## src/rtl/edge_event_arbiter.sv

```systemverilog
// Rising-edge event capture on NCH level inputs, round-robin arbitration onto a
// single valid/ready event port, with a saturating count of events lost to overflow.
module edge_event_arbiter #(
  parameter int NCH = 4,
  parameter int DCW = 8,
  localparam int CW = (NCH > 1) ? $clog2(NCH) : 1
) (
  input  logic           clk,
  input  logic           resetn,
  input  logic [NCH-1:0] din,
  output logic           evt_valid,
  input  logic           evt_ready,
  output logic [CW-1:0]  evt_ch,
  output logic [NCH-1:0] pending,
  output logic [DCW-1:0] drop_cnt
);

  localparam int PW = $clog2(NCH + 1);
  localparam int SW = ((DCW > PW) ? DCW : PW) + 1;

  typedef enum logic [0:0] {
    IDLE  = 1'b0,
    OFFER = 1'b1
  } state_t;

  state_t         state;
  logic [NCH-1:0] prev;
  logic [CW-1:0]  last_grant;

  logic [NCH-1:0] rise;
  logic [NCH-1:0] clr;
  logic [NCH-1:0] drops;
  logic [NCH-1:0] pending_next;
  logic           sel_found;
  logic [CW-1:0]  sel_idx;
  logic           grant;
  int unsigned    rr_idx;
  logic [PW-1:0]  ndrop;
  logic [SW-1:0]  drop_sum;
  logic [DCW-1:0] drop_next;

  always_comb begin
    rise      = din & ~prev;
    sel_found = 1'b0;
    sel_idx   = '0;
    rr_idx    = 0;
    // Search begins one past the last grant and wraps around all channels.
    for (int unsigned k = 1; k <= NCH; k++) begin
      rr_idx = 32'(last_grant) + k;
      if (rr_idx >= NCH) rr_idx = rr_idx - NCH;
      if (!sel_found && pending[rr_idx[CW-1:0]]) begin
        sel_found = 1'b1;
        sel_idx   = rr_idx[CW-1:0];
      end
    end

    grant = sel_found && ((state == IDLE) || evt_ready);
    clr   = '0;
    if (grant) clr[sel_idx] = 1'b1;

    // A rise on a bit being cleared this edge is a fresh event, not a drop.
    pending_next = (pending & ~clr) | rise;
    drops        = rise & pending & ~clr;

    ndrop = '0;
    for (int unsigned i = 0; i < NCH; i++) begin
      ndrop = ndrop + PW'(drops[i]);
    end
    drop_sum = SW'(drop_cnt) + SW'(ndrop);
    if (drop_sum > SW'({DCW{1'b1}})) drop_next = '1;
    else                             drop_next = drop_sum[DCW-1:0];
  end

  always_ff @(posedge clk) begin
    if (!resetn) begin
      state      <= IDLE;
      prev       <= '0;
      pending    <= '0;
      drop_cnt   <= '0;
      evt_valid  <= 1'b0;
      evt_ch     <= '0;
      last_grant <= CW'(NCH - 1);
    end else begin
      prev     <= din;
      pending  <= pending_next;
      drop_cnt <= drop_next;
      case (state)
        IDLE: begin
          if (sel_found) begin
            state      <= OFFER;
            evt_valid  <= 1'b1;
            evt_ch     <= sel_idx;
            last_grant <= sel_idx;
          end
        end
        OFFER: begin
          if (evt_ready) begin
            if (sel_found) begin
              evt_ch     <= sel_idx;
              last_grant <= sel_idx;
            end else begin
              state     <= IDLE;
              evt_valid <= 1'b0;
            end
          end
        end
        default: begin
          state     <= IDLE;
          evt_valid <= 1'b0;
        end
      endcase
    end
  end

endmodule

```

## config.mk

```make
export PLATFORM = asap7
export DESIGN_NAME = edge_event_arbiter
export DESIGN_NICKNAME = d
export VERILOG_FILES = /design/src/rtl/edge_event_arbiter.sv
export SDC_FILE = /design/constraint.sdc
export NUM_CORES = 1
export LEC_CHECK = 0
export ABC_AREA = 1
export BUFFER_PORTS_ARGS = -buffer_cell BUFx2_ASAP7_75t_R
export CORE_MARGIN = 0.75
export CORE_UTILIZATION = 57
export CORNER = BC
export CTS_CLUSTER_DIAMETER = 10
export DETAILED_ROUTE_END_ITERATION = 8
export HOLD_SLACK_MARGIN = 15.0
export PLACE_DENSITY = 0.81
export REMOVE_ABC_BUFFERS = 1
export SLEW_MARGIN = 20
export SYNTH_ARGS = -nofsm -noshare
export SYNTH_HDL_FRONTEND = slang
export SYNTH_SLANG_ARGS = --single-unit
```

## constraint.sdc

```tcl
# times in ps, capacitances in fF
create_clock -name clk -period 590 [get_ports clk]
set_clock_uncertainty 10 [all_clocks]
set_input_delay 59 -clock clk [delete_from_list [all_inputs] [get_ports clk]]
set_output_delay 59 -clock clk [all_outputs]
set_load 5 [all_outputs]
```

==> flow_summary.json, run 1 <==
{
  "area_delta_synth_final_pct": 13.9,
  "dr_wl_m4_um": 14,
  "vdd_drop_max_uv": 3080,
  "end_kind": "flip-flop",
  "ys_warn_count": 1,
  "worstSetupStartpointType": "flip-flop",
  "max-slew-margin-rel_pct": 71.0,
  "cts_tree": "built",
  "cts-root-buf": "BUFx2",
  "post-place-ws_ps": 106,
  "cp.arrival_ps": 508,
  "status": "finished, final reports clean",
  "worstHoldStart": "din[2]",
  "netlist_area_um2": 20.6,
  "p_sw_mw": 0.167,
  "fin_crit_ps": 494,
  "path_clk_slew_ps": 29,
  "die_h_um": 7.51,
  "wl_per_cell_um": 1.31,
  "gp_congestion": 0.484,
  "worstMarginPinSlew_ps": 92.8,
  "cts.sinks": 22,
  "wirelength_um": 310,
  "p_int_mw": 0.155,
  "grt_pass1_wl_um": 551,
  "io_buffers": 21,
  "clkLatencyLatePin_ps": 36,
  "avgSynthCellArea_um2": 0.122,
  "path_max_fanout": 8,
  "ctsResizeCount": 0,
  "die_area_um2": 56.3,
  "drt_pass1_iterations": 2,
  "power_frac_clock_pct": 8.2,
  "ys.flop_type": "DFFHQNx1",
  "power.density_mw_per_mm2": 13800,
  "holdBufCountCts": 0,
  "finalSetupViolCount": 0,
  "synth-async-reset-ratio_pct": 0,
  "final_nets": 203,
  "wl_m2_um": 123,
  "hold_class": "primary input to flip-flop",
  "drt.antenna.violating_nets": 0,
  "drc": 0,
  "grt_max_degree": 16,
  "num_vias": 1342,
  "die_x_um": 7.51,
  "synth_cell_types": 26,
  "timing.fmax_mhz": 2030,
  "cts_buffers": 3,
  "finalPower_mw": 0.322,
  "ys_ff_latch": 22,
  "dr_wl_m3_um": 162,
  "rsz0062_at_grt": "false",
  "diodes": 0,
  "period_share_pct": 83.7,
  "vias_per_cell": 5.69,
  "grt_pass1_vias": 1393,
  "grtUsageTotal_pct": 7.49,
  "drv_slew": 0,
  "hold_violations": 0,
  "row_count": 22,
  "power_frac_comb_pct": 64.5,
  "start_util_pct": 57.7,
  "power_leakage_nw": 14.5,
  "r2r-start": "last_grant[0]$_SDFFE_PN1P_",
  "ios": 22,
  "final_cell_mix": "24 x NAND2x1, 24 x BUFx2, 23 x INVx1",
  "crit_type": "flip-flop to flip-flop",
  "syn-instance-count": 168,
  "switching_share_pct": 51.8,
  "fin_tns_setup_ps": 0,
  "drive_gt1_share_pct": 33.9,
  "core_um2": 35.6,
  "grt_remaining_overflow": 0,
  "max_cap_viol_count": 0,
  "critPathLaunch": "last_grant[0]$_SDFFE_PN1P_",
  "ys_seq_area_share_pct": 31.2,
  "hold_slack_ps": 23.6,
  "pwr-share-seq_pct": 27.2,
  "cts_setup_buffers": 0,
  "drt_iter0_drc": 20,
  "hpwl_um": 265,
  "clockBufferDepth": 2,
  "setup_slack_ps": 96.3,
  "h-tree-depth": 1,
  "critPathRequiredTime_ps": 605
}
-- worst max-delay path, stage by stage (launching register included) --
cell	delay (ps)
DFFHQNx1	76
BUFx3	34
NAND2x2	10
OAI21x1	18
NAND2x2	16
NOR2x1	13
AO21x2	26
INVx3	12
NAND2x2	10
OAI21x1	15
INVx2	9
NAND2x2	9
FAx1	52
FAx1	24
INVx1	16
FAx1	26
OR4x1	38
NOR2x1	12
AND3x1	26
INVx1	13
AOI21x1	10
-- final cells by class --
type | count | area (um2)
clock inverter | 1 | 0.0729
inverter | 30 | 1.47
tap | 44 | 1.28
timing repair buffer | 22 | 1.62
fill | 192 | 12.2
sequential | 22 | 6.42
clock buffer | 3 | 0.219
multi-input combinational | 114 | 12.3
-- cell usage after synthesis, types with 2 or more instances --
cell | n | area, um2
AND2x2 | 9 | 0.787
NOR2x1 | 14 | 1.22
INVx3 | 2 | 0.146
OR4x1 | 3 | 0.306
AOI21x1 | 10 | 1.17
NAND3x1 | 2 | 0.321
OA21x2 | 6 | 0.612
DFFHQNx1 | 22 | 6.42
NOR3x1 | 2 | 0.321
INVx2 | 4 | 0.233
NAND2x1 | 24 | 2.10
INVx1 | 23 | 1.01
XOR2x2 | 3 | 0.481
OA211x2 | 3 | 0.350
FAx1 | 3 | 0.612
AND3x1 | 3 | 0.262
NAND2x2 | 9 | 1.31
AO21x1 | 9 | 0.787
OAI21x1 | 10 | 1.17
-- state kept, by name (all words and copies together), names as in the netlist --
register and cells:
pending 4, drop_cnt 8, last_grant 2, evt_valid 1, evt_ch 2, prev 4, state 1
-- metrics by stage --
step           std cells  utilization [%]  instance area, um2
2_1_floorplan        166                -                20.2
3_3_place_gp         232             64.9                23.1
3_5_place_dp         232             64.9                23.1
4_1_cts              236             65.8                23.4
5_1_grt              236             65.8                23.4
6_report             236             65.8                23.4
-- metal layers --
metal	share of wire (%)	global-route usage (%)
M7	0	0
M6	0	0
M5	3.2	2.03
M4	4.5	1.77
M3	52	16.9
M2	40	15.3
-- power by group through the flow --
stage	clock (mW)	combinational [mW]	sequential, mW
finish	0.0265	0.208	0.0878
floorplan	0	0.184	0.0909
CTS	0.0266	0.209	0.0878
global route	0.0281	0.218	0.0884
detailed placement	0	0.209	0.0901
global placement	0	0.205	0.0899
-- final timing paths --
kind	end	slack [ps]	cells past startpoint
max	drop_cnt[1]$_SDFF_PN0_	96	20
min	prev[2]$_SDFF_PN0_	24	2
max reg2reg	drop_cnt[1]$_SDFF_PN0_	96	20
min reg2reg	pending[0]$_SDFF_PN0_	34	2
-- logic make-up after synthesis --
family                     synth area share [%]
xor gates and xnor gates                   3.19
DFF                                        31.2
buffers and inverters                      8.79
AOI/OAI and AO/OA                          20.4
adders and majority gates                  2.98
and+or+nand+nor                            33.5
Note: power is estimated with default switching activity, not from simulation.
==> inputs of run 2 (changes only) <==
CORE_UTILIZATION = 52   (was 57)
PLACE_DENSITY = 0.78   (was 0.81)
clock period = 440 ps   (was 590 ps; I/O delays follow)
==> run 2 against run 1 <==
  * Sequential power up 28%
  * Flip-flop and latch count unchanged
  * Cell count up 6.8%
  * Maximum frequency up 17%
  * Global-route usage about the same
  * Routed wire length up 8.4%
  * Critical path type unchanged
  * Critical endpoint is now drop_cnt[0]$_SDFF_PN0_
  * Critical path depth up 1
  * Design area up 6.7%
  * Die area up 7.7%
  * Highest routed layer unchanged
==> flow_summary.json, run 2 (synthesis gave the netlist of run 1 again) <==
{
  "status": "finished, final reports clean",
  "reg2regPathDepth": 21,
  "post-route-util_pct": 64.2,
  "drv_slew": 0,
  "cp.arrival_ps": 436,
  "clockBufferDepth": 2,
  "h-tree-depth": 1,
  "finalPower_mw": 0.464,
  "ios": 22,
  "die_area_um2": 60.6,
  "hold_class": "primary input to flip-flop",
  "cts_tree": "built",
  "grt_pass1_vias": 1433,
  "regArea_um2": 6.42,
  "grt_max_degree": 16,
  "power_leakage_nw": 15.9,
  "cts-root-buf": "BUFx2",
  "grt_pass1_wl_um": 577,
  "path_max_fanout": 5,
  "grt_remaining_overflow": 0,
  "crit_type": "flip-flop to flip-flop",
  "power_frac_comb_pct": 68.4,
  "vdd_drop_max_uv": 4660,
  "largest_register": "drop_cnt",
  "die_x_um": 7.79,
  "finalSetupViolCount": 0,
  "wl_per_cell_um": 1.33,
  "multi_input_area_um2": 12.5,
  "fill_cells": 202,
  "clkLatencyLatePin_ps": 36,
  "p_sw_mw": 0.232,
  "switching_share_pct": 50.1,
  "core_um2": 38.9,
  "cts.sinks": 22,
  "largest_reg_flops": 8,
  "row_count": 23,
  "area_delta_synth_final_pct": 21.6,
  "mostFrequentLayoutCell": "BUFx2",
  "drc": 0,
  "final_cell_mix": "29 x BUFx2, 23 x NAND2x1, 22 x INVx1, 22 x DFFHQNx1, 14 x NOR2x1",
  "drive_gt1_share_pct": 39.8,
  "dp_cells": 238,
  "drt.antenna.violating_nets": 0,
  "dr_wl_m4_um": 17,
  "timing.fmax_mhz": 2370,
  "final_nets": 217,
  "rsz0062_at_grt": "false",
  "pwr-share-seq_pct": 24.1,
  "fin_tns_setup_ps": 0,
  "reg.largest.list": "drop_cnt (8), pending (4), prev (4)",
  "p_int_mw": 0.232,
  "max_cap_viol_count": 0,
  "vias_per_cell": 5.61,
  "max-slew-margin-rel_pct": 79.8,
  "path_clk_slew_ps": 28,
  "dr_wl_m3_um": 183,
  "finalNonFillerCells": 252,
  "period_share_pct": 95.7,
  "worstSetupStartpointType": "flip-flop",
  "die_h_um": 7.79,
  "power.density_mw_per_mm2": 18600,
  "critPathRequiredTime_ps": 455,
  "worstHoldStart": "din[2]",
  "wl_m2_um": 121,
  "gp_congestion": 0.481,
  "worstHoldPathCells": 3,
  "diodes": 0,
  "io_buffers": 21,
  "worstMarginPinSlew_ps": 64.6,
  "power_frac_clock_pct": 7.5,
  "hold_violations": 0,
  "hold_slack_ps": 20.8,
  "hpwl_um": 275,
  "drt_pass1_iterations": 2,
  "drt_iter0_drc": 18,
  "grtUsageTotal_pct": 7.51,
  "wirelength_um": 336,
  "fin_crit_ps": 421,
  "critPathLaunch": "last_grant[0]$_SDFFE_PN1P_",
  "end_kind": "flip-flop",
  "start_util_pct": 52.8,
  "num_vias": 1414,
  "cts_buffers": 3,
  "r2r-start": "last_grant[0]$_SDFFE_PN1P_"
}
[run 2: power by group through the flow]
stage	registers [mW]	clock network, mW	logic, mW
after global placement	0.114	0	0.294
after CTS	0.111	0.0353	0.300
after global routing	0.113	0.0374	0.333
final	0.112	0.0350	0.317
after detailed placement	0.115	0	0.299
after floorplan	0.122	0	0.247
[run 2: layout make-up]
cell class	count	share of cell area, %
clock inverters	1	0.292
inverters	30	6.18
clock buffers	3	0.875
flip-flops and latches	22	25.7
repair buffers	36	11.6
well taps	46	5.37
multi-input cells	114	50.1
[run 2: metrics by stage]
stage,area [um2],worst slack (ps)
after global routing,25.0,0.0978
after floorplan,20.2,-31.4
after CTS,24.3,6.11
after global placement,23.6,8.51
final,25.0,18.9
after detailed placement,23.6,3.00
[run 2: path summary, 6_finish.rpt]
path	slack, ps	endpoint
worst max register to register	19	drop_cnt[0]$_SDFF_PN0_
worst max-delay path	19	drop_cnt[0]$_SDFF_PN0_
worst min-delay path	21	prev[2]$_SDFF_PN0_
worst min register to register	36	pending[0]$_SDFF_PN0_
[run 2: repair_timing]
action,4_1_cts,5_1_grt
hold buffers,4,0
resized for setup,0,9
endpoints found under the hold margin,7,0
cloned,0,1
setup buffers,1,4
endpoints found under the setup margin,2,6
pin swaps,3,13
[run 2: worst max-delay path, stage by stage, from the launching register on]
cell	delay, ps
DFFHQNx1	44
BUFx6f	21
BUFx6f	16
NAND2x2	9
NAND2x1	10
NAND2x1	15
NOR2x1	14
AO21x2	23
INVx3	8
NAND2x2	10
OAI21x1	15
INVx2	9
NAND2x2	9
FAx1	49
FAx1	19
INVx1	17
FAx1	18
OR4x1	35
NOR2x1	12
AND3x4	23
INVx2	7
AOI21x1	9
[run 2: metal layers]
| metal | share of wire (%) | global-route usage [%] | up-vias |
|---|---|---|---|
| M7 | 0 | 0 | - |
| M6 | 0 | 0 | 0 |
| M5 | 3.9 | 2.46 | 0 |
| M4 | 5.1 | 1.91 | 19 |
| M3 | 54 | 17.3 | 49 |
| M2 | 36 | 14.4 | 749 |
| M1 | - | - | 597 |
==> inputs of run 3 (changes only) <==
REMOVE_ABC_BUFFERS = default   (was 1)
==> run 3 against run 2 <==
  * Global-route usage decreased by 0.31 points
  * Clock-buffer cell count unchanged
  * Sequential share of layout area is 0.24 points lower
  * Maximum frequency is 0.54% lower
  * Via count grew 1.6%
  * Die area is the same
  * Utilization grew 0.75 points
  * Non-clock buffer count rose by 4
  * Register-to-register slack got worse by 2 ps
  * Combinational power up 2%
  * Total power increased by 0.42%
  * Largest cell class unchanged
  * Largest power group unchanged
==> flow_summary.json, run 3 (synthesis gave the netlist of run 1 again) <==
{
  "diodes": 0,
  "worstHoldStart": "din[2]",
  "die_x_um": 7.79,
  "setup_slack_ps": 16.6,
  "worstMarginPinSlew_ps": 65.6,
  "area_delta_synth_final_pct": 23.0,
  "max-slew-margin-rel_pct": 79.5,
  "clkLatencyLatePin_ps": 34,
  "p_int_mw": 0.237,
  "core_um2": 38.9,
  "status": "finished, final reports clean",
  "place_area_um2": 23.8,
  "drt_pass1_iterations": 2,
  "row_count": 23,
  "worstSetupStartpointType": "flip-flop",
  "path_clk_slew_ps": 25,
  "end_kind": "flip-flop",
  "largest_register": "drop_cnt",
  "vias_per_cell": 5.63,
  "hold_slack_ps": 23.0,
  "wl_per_cell_um": 1.29,
  "grt_pass1_wl_um": 559,
  "drc": 0,
  "cts_tree": "built",
  "worstHoldPathCells": 3,
  "final_nets": 221,
  "stdcell_area_um2": 25.3,
  "post-route-util_pct": 65.0,
  "die_area_um2": 60.6,
  "cts.sinks": 22,
  "hold_violations": 0,
  "r2r-start": "last_grant[0]$_SDFFE_PN1P_",
  "gp_congestion": 0.483,
  "hpwl_um": 271,
  "die_h_um": 7.79,
  "fin_tns_setup_ps": 0,
  "cp.arrival_ps": 437,
  "drt_iter0_drc": 6,
  "final_cell_mix": "28 x BUFx2, 24 x NAND2x1, 23 x INVx1",
  "h-tree-depth": 1,
  "fill_cells": 184,
  "start_util_pct": 52.8,
  "power_leakage_nw": 16.2,
  "num_vias": 1436,
  "p_sw_mw": 0.229,
  "drv_slew": 0,
  "drt.antenna.violating_nets": 0,
  "fin_crit_ps": 423,
  "mostFrequentLayoutCell": "BUFx2",
  "power_frac_clock_pct": 6.5,
  "switching_share_pct": 49.2,
  "pwr-share-seq_pct": 24.3,
  "max_cap_viol_count": 0,
  "power.density_mw_per_mm2": 18400,
  "critPathRequiredTime_ps": 454,
  "post-place-ws_ps": 4.20,
  "period_share_pct": 96.2,
  "grt_remaining_overflow": 0,
  "clockBufferDepth": 2,
  "grt_pass1_vias": 1455,
  "largest_reg_flops": 8,
  "path_max_fanout": 5,
  "grtUsageTotal_pct": 7.20,
  "wirelength_um": 328,
  "finalSetupViolCount": 0,
  "io_buffers": 21,
  "grt_max_degree": 16,
  "rrSetupSlack_ps": 17,
  "ios": 22,
  "timing.fmax_mhz": 2360,
  "synth_fp_nets": 178,
  "reg.largest.list": "drop_cnt (8), pending (4), prev (4)",
  "vdd_drop_max_uv": 4630,
  "drive_gt1_share_pct": 40.7,
  "cts-root-buf": "BUFx2",
  "power_frac_comb_pct": 69.1,
  "reg2reg_to": "drop_cnt[1]$_SDFF_PN0_",
  "crit_type": "flip-flop to flip-flop",
  "reg2regPathDepth": 20,
  "hold_class": "primary input to flip-flop",
  "holdPathEnd": "prev[2]$_SDFF_PN0_",
  "cts_buffers": 3
}
==> run 3: changes by cell type in the layout (fill, tap and decap cells not counted), sizes merged <==
cell	before	now
INV	31	30
BUF	39	43
==> run 3: layout make-up <==
type,count,area [um2],share of cell area (%)
clock buffers,3,0.219,0.865
inverters,30,1.47,5.82
multi-input cells,114,12.5,49.5
flip-flops and latches,22,6.43,25.4
well taps,46,1.34,5.31
repair buffers,40,3.31,13.1
==> run 3: per-stage QoR <==
step | power, mW | std cells
detailed placement | 0.417 | 240
floorplan | 0.375 | 168
global placement | 0.413 | 240
finish | 0.466 | 255
CTS | 0.446 | 247
global route | 0.484 | 255
==> run 3: power by group through the flow <==
stage | clock network, mW | logic, mW | registers [mW]
after floorplan | 0 | 0.259 | 0.116
after global routing | 0.0328 | 0.337 | 0.114
final | 0.0304 | 0.322 | 0.113
after CTS | 0.0312 | 0.302 | 0.113
after detailed placement | 0 | 0.300 | 0.116
after global placement | 0 | 0.297 | 0.116
==> run 3: worst max path at each step <==
stage / startpoint / end / slack, ps / cells after the start
CTS: last_grant[0]$_SDFFE_PN1P_ / drop_cnt[1]$_SDFF_PN0_ / 1 / 20
finish: last_grant[0]$_SDFFE_PN1P_ / drop_cnt[1]$_SDFF_PN0_ / 17 / 20
global placement: last_grant[0]$_SDFFE_PN1P_ / drop_cnt[1]$_SDFF_PN0_ / 10 / 20
detailed placement: last_grant[0]$_SDFFE_PN1P_ / drop_cnt[1]$_SDFF_PN0_ / 4 / 20
floorplan: last_grant[0]$_SDFFE_PN1P_ / drop_cnt[0]$_SDFF_PN0_ / 8 / 19
global route: last_grant[0]$_SDFFE_PN1P_ / drop_cnt[1]$_SDFF_PN0_ / -0.4 / 20
==> run 3: worst max-delay path, cell delays in order (launching register included) <==
cell and delay [ps]:
DFFHQNx2 57, BUFx6f 20, XNOR2x1 25, INVx2 14, NAND2x1 12, NAND2x1 14
OAI21x1 9, AOI21x1 13, NAND2x2 11, OAI21x1 14, INVx2 9, NAND2x2 9
FAx1 51, FAx1 18, INVx1 17, FAx1 18, OR4x1 34, NOR2x1 13
AND3x4 23, INVx1 10, AOI21x1 10
==> run 3: metal layers <==
layer  global-route usage, %  share of wire (%)  wire (um)
M3                      16.2                 55        182
M7                         0                  0          0
M2                      14.0                 34        112
M4                      2.12                5.5         18
M6                         0                  0          0
M5                      2.31                4.3         14
==> run 3: repair_timing <==
item / CTS / global route
pin swaps: 0 / 9
resized for setup: 1 / 4
hold buffers: 4 / 0
endpoints found under the hold margin: 4 / 0
setup buffers: 0 / 8
endpoints found under the setup margin: 2 / 5
